## config.mk

```make
export PLATFORM = asap7
export DESIGN_NAME = mem_port_arbiter
export DESIGN_NICKNAME = d
export VERILOG_FILES = /design/src/rtl/mem_port_arbiter.sv
export SDC_FILE = /design/constraint.sdc
export NUM_CORES = 1
export LEC_CHECK = 0
export BUFFER_PORTS_ARGS = -buffer_cell BUFx2_ASAP7_75t_R
export CORE_AREA = 1 1 19.3 19.5
export CORNER = TC
export CTS_CLUSTER_SIZE = 20
export DETAILED_ROUTE_END_ITERATION = 8
export DIE_AREA = 0 0 20.3 20.5
export GPL_TIMING_DRIVEN = 0
export HOLD_SLACK_MARGIN = 2.0
export MAX_ROUTING_LAYER = M5
export PLACE_DENSITY_LB_ADDON = 0.05
export SETUP_SLACK_MARGIN = 15.0
export SYNTH_ARGS = -nofsm -noshare
export SYNTH_HDL_FRONTEND = slang
export SYNTH_SLANG_ARGS = --single-unit
```

## constraint.sdc

```tcl
# times in ps, capacitances in fF
create_clock -name clk -period 340 [get_ports clk]
set_input_delay 17 -clock clk [delete_from_list [all_inputs] [get_ports clk]]
set_output_delay 17 -clock clk [all_outputs]
set_load 2 [all_outputs]
```

## src/rtl/mem_port_arbiter.sv

```systemverilog
// Two-requester memory port arbiter with an in-order completion tracker.
// Define MEM_ARB_RR_EN for round-robin arbitration; otherwise requester 0 has fixed priority.
module mem_port_arbiter #(
   parameter int unsigned MAX_OUTSTANDING = 10,
   parameter int unsigned TAG_W           = 6
) (
   input  logic                                 clk,
   input  logic                                 reset,
   input  logic                                 req0_valid,
   output logic                                 req0_ready,
   input  logic [31:0]                          req0_addr,
   input  logic [31:0]                          req0_data,
   input  logic                                 req0_bms,
   input  logic                                 req0_load,
   input  logic [TAG_W-1:0]                     req0_tag,
   input  logic                                 req1_valid,
   output logic                                 req1_ready,
   input  logic [31:0]                          req1_addr,
   input  logic [31:0]                          req1_data,
   input  logic                                 req1_bms,
   input  logic                                 req1_load,
   input  logic [TAG_W-1:0]                     req1_tag,
   output logic                                 mem_valid,
   output logic [31:0]                          mem_address,
   output logic [31:0]                          mem_store_value,
   output logic                                 mem_bms,
   output logic                                 mem_load_store,
   input  logic                                 mem_rsp_valid,
   input  logic [31:0]                          mem_rsp_value,
   input  logic                                 mem_rsp_load,
   output logic                                 rsp0_valid,
   output logic [31:0]                          rsp0_data,
   output logic [TAG_W-1:0]                     rsp0_tag,
   output logic                                 rsp0_load,
   output logic                                 rsp1_valid,
   output logic [31:0]                          rsp1_data,
   output logic [TAG_W-1:0]                     rsp1_tag,
   output logic                                 rsp1_load,
   output logic [$clog2(MAX_OUTSTANDING+1)-1:0] outstanding,
   output logic                                 err
);

   localparam int unsigned CNT_W = $clog2(MAX_OUTSTANDING + 1);
   localparam int unsigned PTR_W = (MAX_OUTSTANDING > 1) ? $clog2(MAX_OUTSTANDING) : 1;

   typedef struct packed {
      logic             id;
      logic [TAG_W-1:0] tag;
      logic             load;
   } trk_t;

   function automatic logic [PTR_W-1:0] ptr_inc(input logic [PTR_W-1:0] p);
      return (p == PTR_W'(MAX_OUTSTANDING - 1)) ? '0 : p + PTR_W'(1);
   endfunction

   trk_t [MAX_OUTSTANDING-1:0] fifo_q, fifo_d;
   logic [PTR_W-1:0]           wr_ptr_q, wr_ptr_d, rd_ptr_q, rd_ptr_d;
   logic [CNT_W-1:0]           count_q, count_d;
   logic                       err_q, err_d;

   logic                       mem_valid_q, mem_valid_d;
   logic [31:0]                mem_address_q, mem_address_d;
   logic [31:0]                mem_store_value_q, mem_store_value_d;
   logic                       mem_bms_q, mem_bms_d;
   logic                       mem_load_store_q, mem_load_store_d;

   logic                       rsp0_valid_q, rsp0_valid_d, rsp1_valid_q, rsp1_valid_d;
   logic [31:0]                rsp0_data_q, rsp0_data_d, rsp1_data_q, rsp1_data_d;
   logic [TAG_W-1:0]           rsp0_tag_q, rsp0_tag_d, rsp1_tag_q, rsp1_tag_d;
   logic                       rsp0_load_q, rsp0_load_d, rsp1_load_q, rsp1_load_d;

   logic                       grant_any, grant_id;
   logic                       full_c, empty_c, pop_c, can_accept_c, push_c;
   logic [31:0]                sel_addr, sel_data;
   logic                       sel_bms, sel_load;
   logic [TAG_W-1:0]           sel_tag;
   trk_t                       head_c;

`ifdef MEM_ARB_RR_EN
   logic rr_ptr_q, rr_ptr_d;

   // Pointer hands priority to the other requester after every accepted grant.
   always_comb begin
      rr_ptr_d = rr_ptr_q;
      if (push_c) rr_ptr_d = ~grant_id;
   end

   always_ff @(posedge clk or negedge reset) begin
      if (!reset) rr_ptr_q <= 1'b0;
      else        rr_ptr_q <= rr_ptr_d;
   end
`endif

   always_comb begin
      grant_any = req0_valid | req1_valid;
`ifdef MEM_ARB_RR_EN
      grant_id  = (req0_valid & req1_valid) ? rr_ptr_q : ~req0_valid;
`else
      grant_id  = ~req0_valid;
`endif
   end

   // A full tracker still accepts when the head retires in the same cycle.
   assign full_c       = (count_q == CNT_W'(MAX_OUTSTANDING));
   assign empty_c      = (count_q == '0);
   assign pop_c        = mem_rsp_valid & ~empty_c;
   assign can_accept_c = reset & (~full_c | mem_rsp_valid);
   assign req0_ready   = can_accept_c & grant_any & ~grant_id;
   assign req1_ready   = can_accept_c & grant_any & grant_id;
   assign push_c       = (req0_valid & req0_ready) | (req1_valid & req1_ready);
   assign head_c       = fifo_q[rd_ptr_q];

   always_comb begin
      sel_addr = grant_id ? req1_addr : req0_addr;
      sel_data = grant_id ? req1_data : req0_data;
      sel_bms  = grant_id ? req1_bms  : req0_bms;
      sel_load = grant_id ? req1_load : req0_load;
      sel_tag  = grant_id ? req1_tag  : req0_tag;
   end

   always_comb begin
      fifo_d            = fifo_q;
      wr_ptr_d          = wr_ptr_q;
      rd_ptr_d          = rd_ptr_q;
      err_d             = err_q;
      mem_valid_d       = 1'b0;
      mem_address_d     = '0;
      mem_store_value_d = '0;
      mem_bms_d         = 1'b0;
      mem_load_store_d  = 1'b0;
      rsp0_valid_d      = 1'b0;
      rsp0_data_d       = '0;
      rsp0_tag_d        = '0;
      rsp0_load_d       = 1'b0;
      rsp1_valid_d      = 1'b0;
      rsp1_data_d       = '0;
      rsp1_tag_d        = '0;
      rsp1_load_d       = 1'b0;

      if (push_c) begin
         fifo_d[wr_ptr_q]  = '{id: grant_id, tag: sel_tag, load: sel_load};
         wr_ptr_d          = ptr_inc(wr_ptr_q);
         mem_valid_d       = 1'b1;
         mem_address_d     = sel_addr;
         mem_store_value_d = sel_load ? 32'h0 : sel_data;
         mem_bms_d         = sel_bms;
         mem_load_store_d  = sel_load;
      end

      // Completions retire strictly in issue order; stray or mistyped ones latch err.
      if (mem_rsp_valid) begin
         if (empty_c) begin
            err_d = 1'b1;
         end else begin
            if (mem_rsp_load != head_c.load) err_d = 1'b1;
            rd_ptr_d = ptr_inc(rd_ptr_q);
            if (head_c.id) begin
               rsp1_valid_d = 1'b1;
               rsp1_data_d  = head_c.load ? mem_rsp_value : 32'h0;
               rsp1_tag_d   = head_c.tag;
               rsp1_load_d  = head_c.load;
            end else begin
               rsp0_valid_d = 1'b1;
               rsp0_data_d  = head_c.load ? mem_rsp_value : 32'h0;
               rsp0_tag_d   = head_c.tag;
               rsp0_load_d  = head_c.load;
            end
         end
      end

      count_d = count_q + CNT_W'(push_c) - CNT_W'(pop_c);
   end

   always_ff @(posedge clk or negedge reset) begin
      if (!reset) begin
         fifo_q            <= '0;
         wr_ptr_q          <= '0;
         rd_ptr_q          <= '0;
         count_q           <= '0;
         err_q             <= 1'b0;
         mem_valid_q       <= 1'b0;
         mem_address_q     <= '0;
         mem_store_value_q <= '0;
         mem_bms_q         <= 1'b0;
         mem_load_store_q  <= 1'b0;
         rsp0_valid_q      <= 1'b0;
         rsp0_data_q       <= '0;
         rsp0_tag_q        <= '0;
         rsp0_load_q       <= 1'b0;
         rsp1_valid_q      <= 1'b0;
         rsp1_data_q       <= '0;
         rsp1_tag_q        <= '0;
         rsp1_load_q       <= 1'b0;
      end else begin
         fifo_q            <= fifo_d;
         wr_ptr_q          <= wr_ptr_d;
         rd_ptr_q          <= rd_ptr_d;
         count_q           <= count_d;
         err_q             <= err_d;
         mem_valid_q       <= mem_valid_d;
         mem_address_q     <= mem_address_d;
         mem_store_value_q <= mem_store_value_d;
         mem_bms_q         <= mem_bms_d;
         mem_load_store_q  <= mem_load_store_d;
         rsp0_valid_q      <= rsp0_valid_d;
         rsp0_data_q       <= rsp0_data_d;
         rsp0_tag_q        <= rsp0_tag_d;
         rsp0_load_q       <= rsp0_load_d;
         rsp1_valid_q      <= rsp1_valid_d;
         rsp1_data_q       <= rsp1_data_d;
         rsp1_tag_q        <= rsp1_tag_d;
         rsp1_load_q       <= rsp1_load_d;
      end
   end

   assign mem_valid       = mem_valid_q;
   assign mem_address     = mem_address_q;
   assign mem_store_value = mem_store_value_q;
   assign mem_bms         = mem_bms_q;
   assign mem_load_store  = mem_load_store_q;
   assign rsp0_valid      = rsp0_valid_q;
   assign rsp0_data       = rsp0_data_q;
   assign rsp0_tag        = rsp0_tag_q;
   assign rsp0_load       = rsp0_load_q;
   assign rsp1_valid      = rsp1_valid_q;
   assign rsp1_data       = rsp1_data_q;
   assign rsp1_tag        = rsp1_tag_q;
   assign rsp1_load       = rsp1_load_q;
   assign outstanding     = count_q;
   assign err             = err_q;

endmodule
```

==> impl_metrics.tcl, run 1 <==
set metrics [dict create \
    drt_pass1_iterations 4 \
    postRouteAntennaNets 0 \
    drt_iter0_drc 311 \
    hold_path.class "input pin to flip-flop" \
    tns_ps 0 \
    clk_pin_slew_worst_paths_ps 16 \
    period_share_pct 95.3 \
    hold_path_depth 6 \
    leakagePower_nw 195 \
    numClockSinks 240 \
    instances_no_fill 2443 \
    finalHoldViolations 0 \
    async_flop_share_pct 100 \
    pwr-share-clk_pct 19.5 \
    syn_area_um2 162 \
    core_um2 335 \
    critPathLaunchType "flip-flop" \
    cts_root_buf "BUFx4" \
    cts_tree "done" \
    area_growth_pct 58.8 \
    rsz0062_at_grt "true" \
    synthFlopType "DFFASRHQNx1" \
    final_nets 2471 \
    power_switching_mw 1.28 \
    p_per_area_nw_per_um2 14200 \
    yosysTopAreaCellShare_pct 56.3 \
    hold_end "mem_store_value[24]" \
    crit_arrival_ps 401 \
    diodes 0 \
    maxCapViolCount 0 \
    clock_latency_ps 101 \
    critPathMaxStageDelay_ps 71 \
    reg2reg_from "outstanding[2]" \
    setup_violations 0 \
    overflow 0 \
    num_vias 15600 \
    drc 0 \
    ff2ff_setup_slack_ps 16 \
    cp_slowest_cell "DFFASRHQNx1" \
    slew_violations 0 \
    via_per_inst 6.37 \
    synth_cell_types 36 \
    cts_buffer_depth 3 \
    num_io_pins 336 \
    tightest_slew_ps 206 \
    grt_usage_pct 15.0 \
    htree_levels 1 \
    grt_max_degree 101 \
    dieWidth_um 20.3 \
    synth-warning-count 1 \
    io_buffers 334 \
    row_count 68 \
    slew_headroom_pct 35.5 \
    crit_chain "BUFx3 > AND4x1 > OR2x2 > AO31x2 > OAI22x1 > BUFx2 > AND3x1" \
    start_util_pct 48.3 \
    worst_clock_skew_ps 7.68 \
    syn-mean-instance-area_um2 0.156 \
    grt_first_pass_wirelength_um 6230 \
    fp.dieArea_um2 416 \
    synth-seq-cells 240 \
    status "finished clean" \
    power_frac_seq_pct 33.6 \
    max_freq_mhz 3090 \
    synthTopCellsByArea "DFFASRHQNx1 (56%), NAND2x1 (6.8%), AO22x1 (5.3%)" \
    reg2reg_to "rsp1_data[0]" \
    dpl.cell_count 1746 \
    ys_seq_area_share_pct 56.3 \
    die_h_um 20.5 \
    wl_um 5510 \
    postSynthCellCount 1035 \
    critPathKind "flip-flop to flip-flop" \
    hp-start "req0_data[24]" \
    fin_util_pct 76.6 \
    grt_pass1_vias 12800 \
    required_ps 417 \
    finalCriticalPeriod_ps 324 \
    cts_inserted_buffers 29 \
    p_int_mw 2.37 \
    gp_congestion 0.624 \
    drive_gt1_share_pct 58.5 \
    worstPathMaxFanout 10 \
    ff2ff_path_depth 7 \
    endpoint_kind "flip-flop" \
    hpwl_um 2760 \
    combPwrFrac_pct 46.9 \
    wl_per_cell_um 2.26 \
    p_sw_share_pct 35.2 \
    yosysTopAreaCell "DFFASRHQNx1" \
    peakVddDrop_mv 5.08 \
]
-- Yosys cell counts (2+ instances only) --
library cell  instances
AO31x2                2
NAND2x1             126
AOI21x1               2
BUFx6f               24
INVx3                 2
BUFx12f               2
OAI21x1               2
AO32x1                2
BUFx3                15
AND3x2               32
INVx1               191
AND2x4                7
XOR2x2                2
OR2x2                 2
OR4x1                10
AND5x1                2
AND4x1                2
AND2x2               59
NOR2x1                4
AO22x1               65
DFFASRHQNx1         240
OA21x2               81
AO21x1               15
AND3x1               38
XNOR2x2               7
AO211x2               4
OA211x2              27
AO33x2                6
OR3x1                20
BUFx2                38
-- state kept, by name (all words and copies together) (netlist names), 4 cells and up --
| signal | count |
|---|---|
| fifo_q | 80 |
| mem_address | 32 |
| mem_store_value | 32 |
| outstanding | 4 |
| rd_ptr_q | 4 |
| rsp0_data | 32 |
| rsp0_tag | 6 |
| rsp1_data | 32 |
| rsp1_tag | 6 |
| wr_ptr_q | 4 |
-- worst max path at each step --
stage | startpoint | to | slack (ps) | cells after the start
3_3_place_gp | reset | fifo_q[77] | -441 | 9
4_1_cts | outstanding[1] | req1_ready | 10 | 6
6_report | outstanding[2] | rsp1_data[0] | 16 | 7
2_1_floorplan | outstanding[2] | outstanding[2] | 32 | 8
5_1_grt | outstanding[1] | req0_ready | 7 | 6
3_5_place_dp | rd_ptr_q[3] | rsp0_data[16] | 4 | 6
-- worst max-delay path, delay by kind of cell (launching register included) --
kind            cells  cell delay, ps
flops               1              71
compound gates      2              54
buf+inv             2              72
simple gates        3              99
-- layout by cell type (no fill, tap or decap), types with 2 or more instances in the layout --
cell type	instances
BUFx2	1019
DFFASRHQNx1	240
TIEHIx1	240
INVx1	188
NAND2x1	126
OA21x2	81
AO22x1	65
AND2x2	58
BUFx8	39
AND3x1	37
AND3x2	33
OA211x2	27
BUFx6f	26
OR3x1	20
BUFx3	20
AO21x1	15
OR4x1	10
AND2x4	8
XNOR2x2	7
AO33x2	6
AO211x2	4
INVx2	3
NOR2x1	3
BUFx4	3
OAI21x1	2
INVx3	2
AOI21x1	2
BUFx12f	2
AO31x2	2
AND4x1	2
OR2x2	2
XOR2x2	2
AO32x1	2
AND5x1	2
BUFx24	2
-- area by class of cell --
cell class | instances | area, um2
repair buffers | 986 | 73.0
inverters | 193 | 8.54
plain buffers | 76 | 7.99
fillers | 1408 | 78.4
tie cells | 240 | 10.5
flip-flops and latches | 240 | 91.0
well taps | 136 | 3.97
clock buffers | 50 | 7.54
multi-input cells | 522 | 54.2
-- cell families after synthesis --
group | Yosys count | share of synthesized area (%)
AOI/OAI and AO/OA | 210 | 15.4
other | 1 | 0.0270
adders and majority gates | 1 | 0.126
and+or+nand+nor | 302 | 17.0
DFF | 240 | 56.3
buffers and inverters | 272 | 10.3
xor gates and xnor gates | 9 | 0.893
-- metal layers --
| layer | GRT usage (%) | part of all wire [%] | wire length (um) |
|---|---|---|---|
| M5 | 3.50 | 8.3 | 460 |
| M7 | - | 0 | 0 |
| M6 | - | 0 | 0 |
| M4 | 3.26 | 11 | 588 |
| M3 | 24.8 | 53 | 2930 |
| M2 | 24.8 | 28 | 1530 |
-- stage by stage --
stage | setup slack (ps) | instance area [um2] | total power [mW] | hold WS, ps
after global routing | 7.00 | 257 | 3.75 | 0.371
after global placement | -441 | 200 | 2.75 | 37.0
after detailed placement | 4.17 | 201 | 2.75 | 28.8
after floorplan | 32.4 | 172 | 2.42 | -4.16
final | 16.1 | 257 | 3.65 | 5.06
after CTS | 9.54 | 236 | 3.54 | -66.0
-- power by group through the flow --
stage	Combinational (mW)	Sequential, mW	Clock [mW]
2_1_floorplan	1.20	1.22	0
3_3_place_gp	1.50	1.24	0
3_5_place_dp	1.51	1.24	0
4_1_cts	1.62	1.22	0.699
5_1_grt	1.78	1.24	0.738
6_report	1.71	1.23	0.712
-- what timing repair did --
action / 4_1_cts / 5_1_grt
endpoints found under the hold margin: 347 / 126
endpoints found under the setup margin: 41 / 2
pin swaps: 2 / 2
setup buffers: 7 / 1
hold buffers: 363 / 279
Power figures use the tool's default switching activity.
==> run 2, diff against run 1 <==
--- a/config.mk
+++ b/config.mk
@@ -6,11 +6,11 @@
 export NUM_CORES = 1
 export LEC_CHECK = 0
 export BUFFER_PORTS_ARGS = -buffer_cell BUFx2_ASAP7_75t_R
-export CORE_AREA = 1 1 19.3 19.5
+export CORE_AREA = 2 2 20.3 20.5
 export CORNER = TC
 export CTS_CLUSTER_SIZE = 20
 export DETAILED_ROUTE_END_ITERATION = 8
-export DIE_AREA = 0 0 20.3 20.5
+export DIE_AREA = 0 0 22.3 22.5
 export GPL_TIMING_DRIVEN = 0
 export HOLD_SLACK_MARGIN = 2.0
 export MAX_ROUTING_LAYER = M5
==> constraint.sdc (replaced) <==
# times in ps, capacitances in fF
create_clock -name clk -period 310 [get_ports clk]
set_input_delay 15.5 -clock clk [delete_from_list [all_inputs] [get_ports clk]]
set_output_delay 15.5 -clock clk [all_outputs]
set_load 2 [all_outputs]
==> impl_metrics.tcl, run 2 (synthesis results as in run 1) <==
set metrics [dict create \
    setup_violations 68 \
    drt_pass1_iterations 4 \
    cts_inserted_buffers 28 \
    crit_chain "BUFx6f > BUFx12f > AND2x4 > AO21x1 > OR3x1 > OAI22x1 > BUFx3 > BUFx6f > AND3x1" \
    hold_end "mem_store_value[21]" \
    worst_clock_skew_ps 8.30 \
    final_nets 2645 \
    hold_path_depth 6 \
    maxCapViolCount 0 \
    max_freq_mhz 3150 \
    num_io_pins 336 \
    clk_pin_slew_worst_paths_ps 17 \
    grt_max_degree 85 \
    worstPathMaxFanout 7 \
    m3_length_um 3810 \
    required_ps 389 \
    gp_congestion 0.629 \
    crit_arrival_ps 396 \
    drive_gt1_share_pct 63.8 \
    wl_per_cell_um 2.82 \
    grt_pass1_vias 12900 \
    hold_path.class "input pin to flip-flop" \
    p_total_mw 4.48 \
    final_cell_mix "BUFx2 (1,122), DFFASRHQNx1 (240), TIEHIx1 (240)" \
    p_per_area_nw_per_um2 16000 \
    wl_um 7360 \
    finalCriticalPeriod_ps 317 \
    endpoint_kind "flip-flop" \
    seqCellArea_um2 91.0 \
    row_count 67 \
    failed_checks "setup timing" \
    ff2ff_path_depth 9 \
    regMostFlops "fifo_q" \
    via_per_inst 6.81 \
    reg2reg_to "rsp1_data[2]" \
    multi_input_area_um2 58.5 \
    place_area_um2 202 \
    cpMostUsedCell "BUFx6f" \
    io_buffers 334 \
    peakVddDrop_mv 7.41 \
    cts_buffer_depth 3 \
    combPwrFrac_pct 52.3 \
    tightest_slew_ps 229 \
    finalHoldViolations 0 \
    rsz0062_at_grt "true" \
    dieWidth_um 22.3 \
    dpl.cell_count 1744 \
    design_area_um2 280 \
    tns_ps -217 \
    start_util_pct 49.1 \
    m4_length_um 904 \
    grt_first_pass_wirelength_um 7160 \
    fin_util_pct 85.2 \
    cts_root_buf "BUFx4" \
    drt_iter0_drc 389 \
    grt_usage_pct 14.5 \
    p_sw_share_pct 36.3 \
    p_int_mw 2.85 \
    htree_levels 1 \
    routedLengthm2_um 1820 \
    critPathKind "flip-flop to flip-flop" \
    die_h_um 22.5 \
    diodes 0 \
    n_fill_cell 1107 \
    pwr-share-clk_pct 16.6 \
    cp_slowest_cell "DFFASRHQNx1" \
    setup_slack_ps -7.40 \
    core_um2 329 \
    power_switching_mw 1.62 \
    cts_tree "done" \
    clock_latency_ps 103 \
    leakagePower_nw 234 \
    critPathMaxStageDelay_ps 62 \
    critPathLaunchType "flip-flop" \
    num_vias 17800 \
    power_frac_seq_pct 31.1 \
    final_common_cell "BUFx2" \
    period_share_pct 102 \
    drc 0 \
    largest_reg_flops 80 \
    reg2reg_from "rd_ptr_q[0]" \
    slew_headroom_pct 28.4 \
    overflow 0 \
    instances_no_fill 2611 \
    ff2ff_setup_slack_ps -7 \
    area_growth_pct 73.4 \
    status "complete, but fails checks" \
    fp.dieArea_um2 502 \
    numClockSinks 240 \
    hpwl_um 3200 \
    postRouteAntennaNets 0 \
    hp-start "req0_data[21]" \
    slew_violations 0 \
]
## run 2: cell count changes in the layout (fill, tap and decap cells not counted), sizes merged
cell / change
BUF: +170
## run 2: cell type report
cell class / instances / share of cell area (%)
Buffer: 75 / 3.81
Clock buffer: 45 / 2.42
Inverter: 193 / 3.06
Multi-Input combinational cell: 522 / 20.9
Sequential cell: 240 / 32.4
Tap cell: 134 / 1.39
Tie cell: 240 / 3.74
Timing Repair Buffer: 1162 / 32.3
## run 2: metrics by stage
step                      hold WS, ps  worst slack (ps)
after floorplan                 -5.66              15.4
after global placement           35.5              -486
after detailed placement         33.4             -71.0
after CTS                       -67.4             -1.61
after global routing             3.26             -12.5
final                            5.23             -7.40
## run 2: layer usage
layer / up-vias / GRT usage, % / share of wire (%)
M1: 5912 / - / -
M2: 9380 / 23.1 / 25
M4: 524 / 4.09 / 12
M5: 0 / 4.42 / 11
M3: 1963 / 22.8 / 52
M7: - / - / 0
M6: 0 / - / 0
## run 2: what timing repair did
item | 4_1_cts | 5_1_grt
endpoints found under the setup margin | 155 | 170
gates cloned | 6 | 6
hold endpoints to repair | 368 | 66
setup buffers | 49 | 14
pin swaps | 44 | 37
hold buffers | 370 | 383
## run 2: how the worst max path moves through the flow
stage / startpoint / to / slack (ps)
floorplan: outstanding[2] / outstanding[2] / 15
global placement: reset / mem_address[4] / -486
detailed placement: reset / mem_address[4] / -71
CTS: outstanding[3] / req0_ready / -2
global route: rd_ptr_q[0] / rsp1_data[9] / -12
finish: rd_ptr_q[0] / rsp1_data[2] / -7
## run 2: power by group through the flow
stage | combinational, mW | clock (mW) | sequential (mW)
2_1_floorplan | 1.32 | 0 | 1.34
3_3_place_gp | 1.66 | 0 | 1.36
3_5_place_dp | 1.67 | 0 | 1.36
4_1_cts | 2.03 | 0.720 | 1.35
5_1_grt | 2.40 | 0.767 | 1.40
6_report | 2.34 | 0.743 | 1.39
## run 2: critical path, delay by kind of cell, from the launching register on
kind                   cells  cell delay, ps
DFF                        1              62
buffers and inverters      4              99
AOI/OAI and AO/OA          2              49
and+or+nand+nor            3              79
==> run 3, diff against run 2 <==
--- a/config.mk
+++ b/config.mk
@@ -15,6 +15,7 @@
 export HOLD_SLACK_MARGIN = 2.0
 export MAX_ROUTING_LAYER = M5
 export PLACE_DENSITY_LB_ADDON = 0.05
+export REMOVE_ABC_BUFFERS = 1
 export SETUP_SLACK_MARGIN = 15.0
 export SYNTH_ARGS = -nofsm -noshare
 export SYNTH_HDL_FRONTEND = slang
==> impl_metrics.tcl, run 3 (synthesis results as in run 1) <==
set metrics [dict create \
    grt_first_pass_wirelength_um 7630 \
    drive_gt1_share_pct 62.5 \
    maxCapViolCount 0 \
    row_count 67 \
    cts_inserted_buffers 29 \
    regMostFlops "fifo_q" \
    dieWidth_um 22.3 \
    critPathLaunchType "flip-flop" \
    critPathMaxStageDelay_ps 68 \
    drt_pass1_iterations 4 \
    m4_length_um 942 \
    clk_pin_slew_worst_paths_ps 16 \
    p_per_area_nw_per_um2 16000 \
    rsz0062_at_grt "true" \
    holdWs_ps 5.66 \
    cts_root_buf "BUFx4" \
    tightest_slew_ps 225 \
    hold_path.class "input pin to flip-flop" \
    slew_violations 0 \
    design_area_um2 271 \
    leakagePower_nw 210 \
    hold_end "fifo_q[77]" \
    gp_congestion 0.615 \
    wl_um 7240 \
    worstPathMaxFanout 7 \
    cp_slowest_cell "DFFASRHQNx1" \
    post-place-ws_ps -218 \
    grt_usage_pct 15.7 \
    failed_checks "setup timing" \
    via_per_inst 6.73 \
    max_freq_mhz 3050 \
    place_area_um2 194 \
    area_growth_pct 67.9 \
    crit_arrival_ps 411 \
    die_h_um 22.5 \
    start_util_pct 49.1 \
    overflow 0 \
    hp-start "req1_tag[4]" \
    core_um2 329 \
    numClockSinks 240 \
    num_vias 17300 \
    m3_length_um 3680 \
    reg2reg_to "rsp1_data[7]" \
    finalCriticalPeriod_ps 328 \
    reg2reg_from "rd_ptr_q[0]" \
    hold_path_depth 5 \
    endpoint_kind "flip-flop" \
    peakVddDrop_mv 6.34 \
    cts_tree "done" \
    ff2ff_path_depth 9 \
    crit_chain "BUFx3 > BUFx12f > BUFx12f > AND2x4 > AO211x2 > AO31x2 > OAI22x1 > BUFx3 > AND3x1" \
    num_io_pins 336 \
    cp_top_family "buffers and inverters" \
    largest_reg_flops 80 \
    fp.dieArea_um2 502 \
    cts_buffer_depth 3 \
    period_share_pct 106 \
    required_ps 393 \
    wl_per_cell_um 2.82 \
    grt_max_degree 85 \
    final_nets 2596 \
    drc 0 \
    cp_num_buf_inv 4 \
    clock_latency_ps 103 \
    status "complete, but fails checks" \
    setup_violations 95 \
    io_buffers 335 \
    grt_pass1_vias 12900 \
    postRouteAntennaNets 0 \
    slew_headroom_pct 29.6 \
    final_common_cell "BUFx2" \
    ff2ff_setup_slack_ps -18 \
    setup_slack_ps -18.2 \
    diodes 0 \
    fin_util_pct 82.5 \
    drt_iter0_drc 411 \
    hpwl_um 2960 \
    final_cell_mix "BUFx2 (1,094), DFFASRHQNx1 (240), TIEHIx1 (240)" \
    routedLengthm2_um 1840 \
    worst_clock_skew_ps 8.11 \
    critPathKind "flip-flop to flip-flop" \
    finalHoldViolations 0 \
    htree_levels 1 \
]
[run 3: changes by cell type in the layout (fill, tap and decap cells not counted), sizes merged]
cell,previous run,this run
OA211,27,33
AO31,2,3
INV,193,196
OAI22,1,4
OR3,20,23
AO22,66,74
BUF,1282,1210
AND2,66,72
[run 3: worst register-to-register path: cells and delay by family, from the launching register on]
kind	cells	stage delay [ps]
AO/OA/AOI/OAI	3	90
AND/OR/NAND/NOR	2	49
flip-flops	1	68
buffers and inverters	4	102
[run 3: final cells by class]
cell class	instances	area, um2
sequential	240	91.0
timing repair buffer	1160	89.0
multi-input combinational	549	60.6
fill	1268	57.8
tie	240	10.5
inverter	193	8.59
clock buffer	50	7.55
tap	134	3.91
clock inverter	3	0.248
[run 3: what timing repair did]
| item | CTS | global route |
|---|---|---|
| pin swaps | 65 | 42 |
| hold buffers | 360 | 391 |
| setup buffers | 49 | 14 |
| hold endpoints to repair | 364 | 68 |
| cloned | 25 | 8 |
| setup endpoints to repair | 231 | 129 |
[run 3: worst max-delay path by stage]
stage / startpoint / endpoint / slack (ps) / depth (start not counted)
after floorplan: rd_ptr_q[0] / rsp1_data[0] / -286 / 5
after global placement: reset / mem_store_value[17] / -548 / 7
after detailed placement: rd_ptr_q[1] / rsp1_load / -218 / 5
after CTS: rd_ptr_q[0] / rsp0_data[21] / -11 / 9
after global routing: rd_ptr_q[0] / rsp0_data[23] / -20 / 9
final: rd_ptr_q[0] / rsp1_data[7] / -18 / 9
[run 3: metal layers]
metal / GRT usage (%) / vias up / part of all wire (%)
M1: - / 5887 / -
M2: 24.7 / 8992 / 25
M3: 25.3 / 1953 / 51
M4: 4.67 / 469 / 13
M5: 4.25 / 0 / 11
M6: - / 0 / 0
M7: - / - / 0
[run 3: per-stage QoR]
step	power, mW	std cells	TNS [ps]
final	4.33	2569	-1068
after global routing	4.43	2569	-1300
after CTS	4.06	2157	-487
after detailed placement	2.88	1671	-24159
after global placement	2.84	1664	-144055
after floorplan	2.50	1195	-23439
[run 3: where the power goes]
part           internal [mW]  total (mW)  switching, mW
clock network          0.459       0.802          0.344
registers               1.17        1.38          0.214
logic                   1.09        2.15           1.05
total                   2.72        4.33           1.61
